### config.mk
export PLATFORM = asap7
export DESIGN_NAME = tcd1290d_line_capture
export DESIGN_NICKNAME = d
export VERILOG_FILES = /design/src/rtl/tcd1290d_line_capture.sv
export SDC_FILE = /design/constraint.sdc
export NUM_CORES = 1
export LEC_CHECK = 0
export ABC_CLOCK_PERIOD_IN_PS = 280
export BUFFER_PORTS_ARGS = -buffer_cell BUFx2_ASAP7_75t_R
export CORE_ASPECT_RATIO = 0.75
export CORE_MARGIN = 1
export CORE_UTILIZATION = 25
export CORNER = BC
export DETAILED_ROUTE_END_ITERATION = 6
export SLEW_MARGIN = 20
export SYNTH_ARGS = -nofsm -noshare
export SYNTH_HDL_FRONTEND = slang
export SYNTH_SLANG_ARGS = --single-unit
export TNS_END_PERCENT = 50
### constraint.sdc
# times in ps, capacitances in fF
create_clock -name sys_clk -period 280 [get_ports sys_clk]
set_input_delay 42 -clock sys_clk [delete_from_list [all_inputs] [get_ports sys_clk]]
set_output_delay 42 -clock sys_clk [all_outputs]
set_load 1 [all_outputs]
### src/rtl/tcd1290d_line_capture.sv
// TCD1290D line capture: frames CCD lines from sh/rs, averages optical-black
// pixels, subtracts the black level and streams one AXI-Stream packet per line.
module tcd1290d_line_capture #(
    parameter int DATA_WIDTH = 12,
    parameter int DUMMY_LEAD = 32,
    parameter int OB_START   = 8,
    parameter int OB_NUM     = 16,
    parameter int PIX_NUM    = 3000,
    parameter int SAMPLE_DLY = 2,
    parameter int FIFO_DEPTH = 16
) (
    input  logic                  sys_clk,
    input  logic                  reset,
    input  logic                  enable,
    input  logic                  sh,
    input  logic                  rs,
    input  logic [DATA_WIDTH-1:0] adc_data,
    output logic [DATA_WIDTH-1:0] m_axis_tdata,
    output logic                  m_axis_tvalid,
    input  logic                  m_axis_tready,
    output logic                  m_axis_tuser,
    output logic                  m_axis_tlast,
    output logic [DATA_WIDTH-1:0] ob_level,
    output logic                  overflow,
    output logic                  line_trunc
);

    localparam int OB_SH = $clog2(OB_NUM);
    localparam int ACC_W = DATA_WIDTH + OB_SH;
    localparam int AW    = $clog2(FIFO_DEPTH);
    localparam int FW    = DATA_WIDTH + 2;
    localparam logic [11:0] OB_LO     = 12'(OB_START);
    localparam logic [11:0] OB_HI     = 12'(OB_START + OB_NUM);
    localparam logic [11:0] LEAD_LAST = 12'(DUMMY_LEAD - 1);
    localparam logic [11:0] PIX_LAST  = 12'(PIX_NUM - 1);
    localparam logic [AW:0] FULL_CNT  = (AW + 1)'(FIFO_DEPTH);

    typedef enum logic [1:0] {IDLE, LEAD, ACTIVE, DONE} state_t;

    function automatic logic [DATA_WIDTH-1:0] sat_sub(input logic [DATA_WIDTH-1:0] a,
                                                      input logic [DATA_WIDTH-1:0] b);
        logic signed [DATA_WIDTH:0] diff;
        diff = $signed({1'b0, a}) - $signed({1'b0, b});
        return diff[DATA_WIDTH] ? '0 : diff[DATA_WIDTH-1:0];
    endfunction

    state_t              state;
    logic                sh_d, rs_d;
    logic                sh_rise, rs_fall, smp;
    logic [11:0]         pix_cnt;
    logic                in_ob;
    logic [ACC_W-1:0]    acc, acc_next;
    logic                push_vld_p1;
    logic [FW-1:0]       push_data_p1;
    logic [FW-1:0]       mem [FIFO_DEPTH];
    logic [AW-1:0]       wr_ptr, rd_ptr;
    logic [AW:0]         count;
    logic                fifo_wr, fifo_rd, fifo_full;
    logic [FW-1:0]       head;

    // Edge detection on the driver gates
    always_ff @(posedge sys_clk or posedge reset) begin
        if (reset) begin
            sh_d <= 1'b0;
            rs_d <= 1'b0;
        end else begin
            sh_d <= sh;
            rs_d <= rs;
        end
    end

    assign sh_rise = ~sh_d & sh;
    assign rs_fall = rs_d & ~rs;

    generate
        if (SAMPLE_DLY == 0) begin : g_nodly
            assign smp = rs_fall;
        end else begin : g_dly
            logic [SAMPLE_DLY-1:0] dly;
            always_ff @(posedge sys_clk or posedge reset) begin
                if (reset) begin
                    dly <= '0;
                end else begin
                    dly[0] <= rs_fall;
                    for (int i = 1; i < SAMPLE_DLY; i++) dly[i] <= dly[i-1];
                end
            end
            assign smp = dly[SAMPLE_DLY-1];
        end
    endgenerate

    // Sample stage: the current ADC word joins the accumulator at the same edge
    assign in_ob = (pix_cnt >= OB_LO) && (pix_cnt < OB_HI);

    always_comb begin
        acc_next = acc;
        if (in_ob) acc_next = acc + {{OB_SH{1'b0}}, adc_data};
    end

    // pix_cnt restarts at 0 on entering ACTIVE so it doubles as the active index
    always_ff @(posedge sys_clk or posedge reset) begin
        if (reset) begin
            state       <= IDLE;
            pix_cnt     <= '0;
            ob_level    <= '0;
            line_trunc  <= 1'b0;
            push_vld_p1 <= 1'b0;
        end else begin
            push_vld_p1 <= 1'b0;
            if (sh_rise) begin
                pix_cnt <= '0;
                if (state == IDLE) begin
                    if (enable) state <= LEAD;
                end else begin
                    if (state != DONE) line_trunc <= 1'b1;
                    state <= enable ? LEAD : IDLE;
                end
            end else if (smp) begin
                case (state)
                    LEAD: begin
                        if (pix_cnt == LEAD_LAST) begin
                            ob_level <= acc_next[ACC_W-1:OB_SH];
                            pix_cnt  <= '0;
                            state    <= ACTIVE;
                        end else begin
                            pix_cnt <= pix_cnt + 12'd1;
                        end
                    end
                    ACTIVE: begin
                        push_vld_p1 <= 1'b1;
                        pix_cnt     <= pix_cnt + 12'd1;
                        if (pix_cnt == PIX_LAST) state <= DONE;
                    end
                    default: ;
                endcase
            end
        end
    end

    always_ff @(posedge sys_clk) begin
        if (sh_rise) acc <= '0;
        else if (smp && state == LEAD) acc <= acc_next;
        if (smp && state == ACTIVE)
            push_data_p1 <= {sat_sub(adc_data, ob_level), pix_cnt == 12'd0, pix_cnt == PIX_LAST};
        if (fifo_wr) mem[wr_ptr] <= push_data_p1;
    end

    // Output FIFO: a pop in the same cycle frees the slot for a push when full
    assign fifo_full = (count == FULL_CNT);
    assign fifo_rd   = (count != '0) & m_axis_tready;
    assign fifo_wr   = push_vld_p1 & (~fifo_full | fifo_rd);

    always_ff @(posedge sys_clk or posedge reset) begin
        if (reset) begin
            wr_ptr   <= '0;
            rd_ptr   <= '0;
            count    <= '0;
            overflow <= 1'b0;
        end else begin
            if (fifo_wr) wr_ptr <= wr_ptr + 1'b1;
            if (fifo_rd) rd_ptr <= rd_ptr + 1'b1;
            case ({fifo_wr, fifo_rd})
                2'b10:   count <= count + 1'b1;
                2'b01:   count <= count - 1'b1;
                default: count <= count;
            endcase
            if (push_vld_p1 && !fifo_wr) overflow <= 1'b1;
        end
    end

    assign head          = mem[rd_ptr];
    assign m_axis_tvalid = (count != '0);
    assign m_axis_tdata  = m_axis_tvalid ? head[FW-1:2] : '0;
    assign m_axis_tuser  = m_axis_tvalid & head[1];
    assign m_axis_tlast  = m_axis_tvalid & head[0];

endmodule

==> results of run 1 <==
-- synth_stat cells (4+ instances only) --
| library cell | count | area [µm²] |
|---|---|---|
| OR5x1 | 4 | 0.4666 |
| AND3x1 | 230 | 20.12 |
| FAx1 | 4 | 0.8165 |
| NOR2x1 | 16 | 1.400 |
| OA21x2 | 90 | 9.185 |
| INVx1 | 168 | 7.348 |
| AOI21x1 | 176 | 20.53 |
| OAI21x1 | 18 | 2.100 |
| DFFHQNx1 | 254 | 74.07 |
| XNOR2x2 | 38 | 6.094 |
| AND4x1 | 10 | 1.021 |
| AO221x1 | 4 | 0.5832 |
| OAI22x1 | 11 | 1.604 |
| OR2x2 | 12 | 1.050 |
| AO32x1 | 6 | 0.6998 |
| AND2x2 | 30 | 2.624 |
| MAJx2 | 9 | 1.181 |
| XOR2x2 | 15 | 2.406 |
| DFFASRHQNx1 | 46 | 17.44 |
| NAND2x1 | 188 | 16.45 |
| AO21x1 | 51 | 4.461 |
| OR3x1 | 70 | 6.124 |
| AO22x1 | 8 | 1.050 |
| OA211x2 | 122 | 14.23 |
| BUFx2 | 153 | 11.15 |
-- metal layers --
layer  vias up  share of wire [%]  track usage [%]
M7           -                  0                0
M6           0                  0                0
M5           2                1.4           0.5592
M4          56                8.5            1.209
M3         852                 44            10.41
M2        8941                 46            15.54
M1        6022                  -                -
-- cells by family after synthesis --
logic type,Yosys count,share of synthesized area (%)
other,1,0.01928
flip-flops,300,40.34
XOR/XNOR,54,3.824
AO/OA/AOI/OAI,490,24.33
adder cells (fa/ha/maj),13,0.8805
AND/OR/NAND/NOR,571,22.33
buffers and inverters,324,8.272
-- worst max-delay path by stage --
stage	start	endpoint	slack, ps	cells past startpoint
floorplan	state[0]	pix_cnt[11]	1	8
global placement	adc_data[1]	push_data_p1[6]	3	12
detailed placement	adc_data[1]	push_data_p1[7]	2	12
CTS	rd_ptr[1]	m_axis_tdata[3]	-35	8
global route	rd_ptr[1]	m_axis_tdata[11]	-47	9
finish	rd_ptr[1]	m_axis_tdata[11]	-37	9
-- worst max-delay path, cell delays in order (launching register included) --
cell and delay (ps):
DFFASRHQNx1 52, BUFx6f 21, BUFx6f 15, BUFx6f 12
NAND2x1 5, OA211x2 25, OR3x1 20, OA211x2 25
OA21x2 18, BUFx3 13
-- area by class of cell --
| class | instances | share of cell area [%] |
|---|---|---|
| Multi-Input combinational cell | 1128 | 47.41 |
| Sequential cell | 300 | 37.16 |
| Timing Repair Buffer | 156 | 6.128 |
| Inverter | 168 | 2.984 |
| Tap cell | 241 | 2.854 |
| Clock buffer | 23 | 2.386 |
| Tie cell | 46 | 0.8170 |
| Clock inverter | 4 | 0.2664 |
-- power groups by stage --
| stage | registers (µW) | logic, µW | clock network [µW] |
|---|---|---|---|
| floorplan | 2450 | 2300 | 0 |
| global placement | 2620 | 2580 | 0 |
| detailed placement | 2630 | 2600 | 0 |
| CTS | 2570 | 2660 | 1190 |
| global route | 2590 | 2860 | 1240 |
| finish | 2570 | 2750 | 1190 |
-- what timing repair did --
item	in CTS	in global routing
hold buffers	8	0
setup buffers	1	8
pin swaps	1	8
gates resized for setup	15	22
gates cloned	2	1
hold endpoints to repair	15	0
setup endpoints to repair	14	14
-- sequential cells by signal (all words and copies together) (netlist names), 4 cells and up --
signal and flops:
count 5, pix_cnt 12, acc 16, wr_ptr 4
mem 224, push_data_p1 14, ob_level 12, rd_ptr 4
-- metrics by stage --
stage	worst slack (ps)	std cells	cell area (µm²)	hold slack [ps]	power, µW
6_report	-36.73	2066	246.3	11.02	6505
5_1_grt	-47.43	2066	246.3	8.576	6694
4_1_cts	-35.39	2058	244.8	6.438	6428
3_5_place_dp	2.341	2020	236.8	31.52	5225
3_3_place_gp	2.836	2020	236.8	31.52	5199
2_1_floorplan	0.9657	1798	228.8	30.83	4757
==> metrics.log, run 1 <==
[metrics] part of the total power dissipated in the clock network: 18.2%
[metrics] number of flip-flops and latches in the synthesized netlist: 300
[metrics] critical hold path startpoint: adc_data[0]
[metrics] launch instance of the worst register-to-register path: ob_level[1]
[metrics] hold path cells: 5
[metrics] hold worst-path end: push_data_p1[3]
[metrics] Crit Path Class: reg2out
[metrics] commonest non-fill, non-tap cell in the layout: DFFHQNx1
[metrics] Post-Route WL: about 5000 µm
[metrics] flop2flop setup slack: about 11 ps
[metrics] number of synthesis warnings: 1
[metrics] status: complete, but fails checks
[metrics] routed length on M3: 2239 µm
[metrics] Final Max Tran Viols: 0
[metrics] sequential cell area in the final layout: 91.50 µm²
[metrics] Die Span X: 36.78 µm
[metrics] floorplan row count: 96
[metrics] largest net degree at the start of global routing: 60
[metrics] post-CTS clock slew at the launch and capture registers of the worst setup and hold paths: 17 ps
[metrics] DRT M2 WL: 2319 µm
[metrics] die area: 1033 µm²
[metrics] setup repair after global routing missed its margin: yes
[metrics] number of buffers added by the clock tree synthesis step: 16
[metrics] all-layer global routing usage: 5.677%
[metrics] residual overflow from global routing: 0
[metrics] Static Leak: 0.1676 µW
[metrics] DIE HEIGHT: 28.09 µm
[metrics] gp weighted congestion: 0.5516
[metrics] H-tree levels: 1
[metrics] Slew HR: 59.07%
[metrics] final cell utilization of the core: 27.36%
[metrics] multi-input logic area: 116.8 µm²
[metrics] maximum clock insertion buffer count: 3
[metrics] switching share of total power: 36.48%
[metrics] drt wl/cell: 2.450 µm
[metrics] number of cell instances on the worst register-to-register path: 11
[metrics] max-cap viol count: 0
[metrics] PD cells: 26,410 nW/µm²
[metrics] number of input and output port buffers inserted: 46
[metrics] Initial DRT Pass Iterations: 4
[metrics] number of global-route vias before repair: 14,012
[metrics] synthesized instance count: 1,753
[metrics] Avg Vias per Cell: 7.683
[metrics] average cell area after synthesis: 0.1294 µm²
[metrics] layout cell share with drive strength beyond 1: 28.33%
[metrics] Antenna diodes: 0
[metrics] DR vias: 15,873
[metrics] portion of total power attributed to sequential cells: between 30% and 40%
[metrics] most frequent cells in the layout: DFFHQNx1 (254), AND3x1 (227), NAND2x1 (185), AOI21x1 (176), INVx1 (168)
[metrics] number of fill cells: 3,855
[metrics] slack of the critical path: -36.73 ps
[metrics] Required @ worst endpoint: 238 ps
[metrics] I/O Pins: 47
[metrics] class of the tightest hold or removal check: in2reg
[metrics] sequential fraction of the synthesis area: 40.34%
[metrics] DRT iter0 DRCs: 365
[metrics] number of distinct library cells after synthesis: 39
[metrics] total DRC errors in the routed layout: 0
[metrics] maximum fanout encountered on the critical timing path: 6
[metrics] Final period util: 113.1%
[metrics] worst endpoint data arrival time: 275 ps
[metrics] Syn-to-layout area delta: 8.561%
[metrics] RR Endpoint: push_data_p1[5]
[metrics] Gate power share: 42.3%
[metrics] asr flop ratio synth: 15.33%
[metrics] Peak supply drop: 8106 µV
[metrics] Period minus WS final: 316.7 ps
[metrics] global-route wire length before repair: 7685 µm
[metrics] final hold violations: 0
[metrics] HPWL after detailed placement: 3543 µm
[metrics] residual antenna-violating net count after detailed routing: 0
[metrics] nature of the critical path endpoint: primary output
[metrics] TritonCTS clock tree: done
[metrics] launching element type of the critical path: register
[metrics] worst clock skew: a little under 7 ps
[metrics] total internal power: 4132 µW
[metrics] Synth Cell Area: 226.9 µm²
[metrics] worst slew pin tran: around 130 ps
[metrics] final-layout setup total negative slack: -476.0 ps
[metrics] Most used DFF post-synth: DFFHQNx1
[metrics] reported net switching power: 2373 µW
[metrics] total number of nets in the final design: approximately 1,800
[metrics] placeable core region: 900.0 µm²
[metrics] failing checks: negative setup slack
[metrics] setup violators final: 14
[metrics] highest achievable clock rate: ~3200 MHz
[metrics] TritonCTS Sinks: 300
[metrics] M4 Routed Length: between 400 and 500 µm
[metrics] root buffer selected by CTS: BUFx8
[metrics] starting density of the core: 25.21%
[metrics] worst-skew pair later-pin latency: 67 ps
No activity file was read; power rests on OpenSTA's default activity.
==> inputs of run 2 (changes only) <==
- HOLD_SLACK_MARGIN: unset -> 10.0
- PLACE_DENSITY: unset -> 0.47
==> metrics.log, run 2 (synthesized netlist as in run 1, its figures left out) <==
[metrics] residual antenna-violating net count after detailed routing: 0
[metrics] setup violators final: 14
[metrics] worst endpoint data arrival time: 280 ps
[metrics] total internal power: 4276 µW
[metrics] placeable core region: 900.0 µm²
[metrics] slack of the critical path: -41.88 ps
[metrics] pre-CTS worst setup slack: between 2 and 3 ps
[metrics] status: complete, but fails checks
[metrics] Avg Vias per Cell: 7.668
[metrics] RR Endpoint: push_data_p1[5]
[metrics] slowest stage cell on the critical path: OA211x2
[metrics] all-layer global routing usage: 6.256%
[metrics] worst slew pin tran: 137.5 ps
[metrics] M4 Routed Length: 383 µm
[metrics] most frequent cells in the layout: DFFHQNx1 (254), AND3x1 (230), NAND2x1 (188), AOI21x1 (176), INVx1 (168)
[metrics] largest reg by FF count: mem
[metrics] maximum clock insertion buffer count: 3
[metrics] portion of total power attributed to sequential cells: 38.1%
[metrics] final cell utilization of the core: 27.71%
[metrics] Antenna diodes: 0
[metrics] DIE HEIGHT: around 28 µm
[metrics] worst clock skew: ~7.3 ps
[metrics] crit path cell chain: INVx1 > BUFx6f > OA211x2 > OR3x1 > AND3x1 > OA21x2 > BUFx2
[metrics] family with the most delay on the worst path: compound AO/OA/AOI/OAI gates
[metrics] Final period util: 115.0%
[metrics] Slew HR: 57.04%
[metrics] launching element type of the critical path: register
[metrics] gp weighted congestion: 0.5500
[metrics] registers with the most flip-flops: mem (224), acc (16), push_data_p1 (14)
[metrics] highest achievable clock rate: 3107 MHz
[metrics] switching share of total power: a little over a third
[metrics] die area: 1033 µm²
[metrics] layout cell share with drive strength beyond 1: 28.86%
[metrics] nature of the critical path endpoint: primary output
[metrics] failing checks: negative setup slack
[metrics] final-layout setup total negative slack: -533.2 ps
[metrics] number of global-route vias before repair: 14,127
[metrics] post-CTS clock slew at the launch and capture registers of the worst setup and hold paths: 14 ps
[metrics] H-tree levels: 1
[metrics] TritonCTS Sinks: 300
[metrics] stage delay of the slowest cell on the critical path: about 47 ps
[metrics] DR vias: 16,010
[metrics] DRT iter0 DRCs: 360
[metrics] routed length on M3: 2477 µm
[metrics] residual overflow from global routing: 0
[metrics] DRT M2 WL: about 2800 µm
[metrics] Die Span X: 36.78 µm
[metrics] global-route wire length before repair: 8231 µm
[metrics] number of buffers added by the clock tree synthesis step: 17
[metrics] Gate power share: 43.7%
[metrics] TritonCTS clock tree: done
[metrics] floorplan row count: 96
[metrics] final hold violations: 0
[metrics] number of input and output port buffers inserted: 46
[metrics] launch instance of the worst register-to-register path: ob_level[1]
[metrics] Post-Route WL: 5749 µm
[metrics] number of cell instances on the worst register-to-register path: 11
[metrics] flop2flop setup slack: 11 ps
[metrics] Required @ worst endpoint: 238 ps
[metrics] Final Max Tran Viols: 0
[metrics] Initial DRT Pass Iterations: 4
[metrics] HPWL after detailed placement: 3707 µm
[metrics] maximum fanout encountered on the critical timing path: 44
[metrics] starting density of the core: 25.21%
[metrics] root buffer selected by CTS: BUFx8
[metrics] part of the total power dissipated in the clock network: 18.2%
[metrics] Period minus WS final: 321.9 ps
[metrics] number of non-filler instances in the completed layout: 2,088
[metrics] drt wl/cell: 2.753 µm
[metrics] total DRC errors in the routed layout: 0
[metrics] commonest non-fill, non-tap cell in the layout: DFFHQNx1
[metrics] PD cells: 26,950 nW/µm²
[metrics] Syn-to-layout area delta: 9.949%
[metrics] reported net switching power: 2445 µW
[metrics] setup repair after global routing missed its margin: yes
[metrics] max-cap viol count: 0
[metrics] I/O Pins: 47
[metrics] Inst Count DP: just over 2,000
[metrics] Static Leak: between 0.15 and 0.2 µW
[metrics] max reg flops: between 200 and 250
[metrics] Crit Path Class: reg2out
[metrics] Peak supply drop: 10,170 µV
[metrics] largest net degree at the start of global routing: 45
[metrics] total number of nets in the final design: around 1,900
[metrics] worst-skew pair later-pin latency: 68 ps
[metrics] class of the tightest hold or removal check: in2async
[metrics] total buffers and inverters traversed by the critical path: 3
## run 2: cell types whose count changed in the layout (fill, tap and decap cells not counted), moves of 3 or more
cell,change
NAND2x1,+3
BUFx12f,+9
BUFx2,+9
AND3x2,-3
AND3x1,+3
BUFx3,+3
NAND2x2,-3
## run 2: final cells by class
type | count | area, µm²
sequential | 300 | 91.50
clock buffer | 27 | 6.401
fill | 3930 | 650.6
tap | 241 | 7.028
multi-input combinational | 1128 | 116.5
tie | 46 | 2.012
inverter | 168 | 7.348
clock inverter | 2 | 0.3937
timing repair buffer | 176 | 18.20
## run 2: timing repair
item / in CTS / in global routing
hold buffers: 14 / 0
setup buffers: 1 / 3
setup endpoints to repair: 14 / 14
pin swaps: 7 / 16
gates cloned: 2 / 15
hold endpoints to repair: 22 / 0
gates resized for setup: 25 / 34
## run 2: power groups by stage
| stage | logic [µW] | clock network (µW) | registers [µW] |
|---|---|---|---|
| 2_1_floorplan | 2300 | 0 | 2450 |
| 6_report | 2940 | 1220 | 2560 |
| 5_1_grt | 3060 | 1280 | 2590 |
| 4_1_cts | 2730 | 1240 | 2570 |
| 3_3_place_gp | 2620 | 0 | 2630 |
| 3_5_place_dp | 2620 | 0 | 2630 |
## run 2: worst max-delay path by stage
stage	depth (start not counted)	slack (ps)	startpoint	to
2_1_floorplan	8	1	state[0]	pix_cnt[11]
3_3_place_gp	12	2	adc_data[1]	push_data_p1[5]
3_5_place_dp	12	3	adc_data[1]	push_data_p1[5]
4_1_cts	8	-43	rd_ptr[1]	m_axis_tdata[0]
5_1_grt	7	-50	rd_ptr[0]	m_axis_tdata[0]
6_report	7	-42	rd_ptr[0]	m_axis_tdata[0]
## run 2: per-layer routing
metal  vias up  global-route usage [%]  part of all wire, %
M2        9191                   17.70                   49
M4          58                   1.035                  6.7
M3         695                   11.18                   43
M6           0                       0                0.017
M5           2                  0.6749                  1.5
M7           -                       0                    0
M1        6064                       -                    -
## run 2: worst reg2reg max path: cells and delay by family, from the launching register on
family,cells,stage delay [ps]
compound gates,5,103
fa+ha+maj,3,67
flops,1,44
buf+inv,2,34
simple gates,1,13
## run 2: per-stage QoR
step                hold slack, ps  total power [µW]  area (µm²)
floorplan                    30.83              4757       228.8
global placement             31.50              5248       237.0
detailed placement           31.54              5254       237.0
CTS                          13.09              6539       246.1
global route                 15.06              6929       249.4
finish                       17.03              6721       249.4
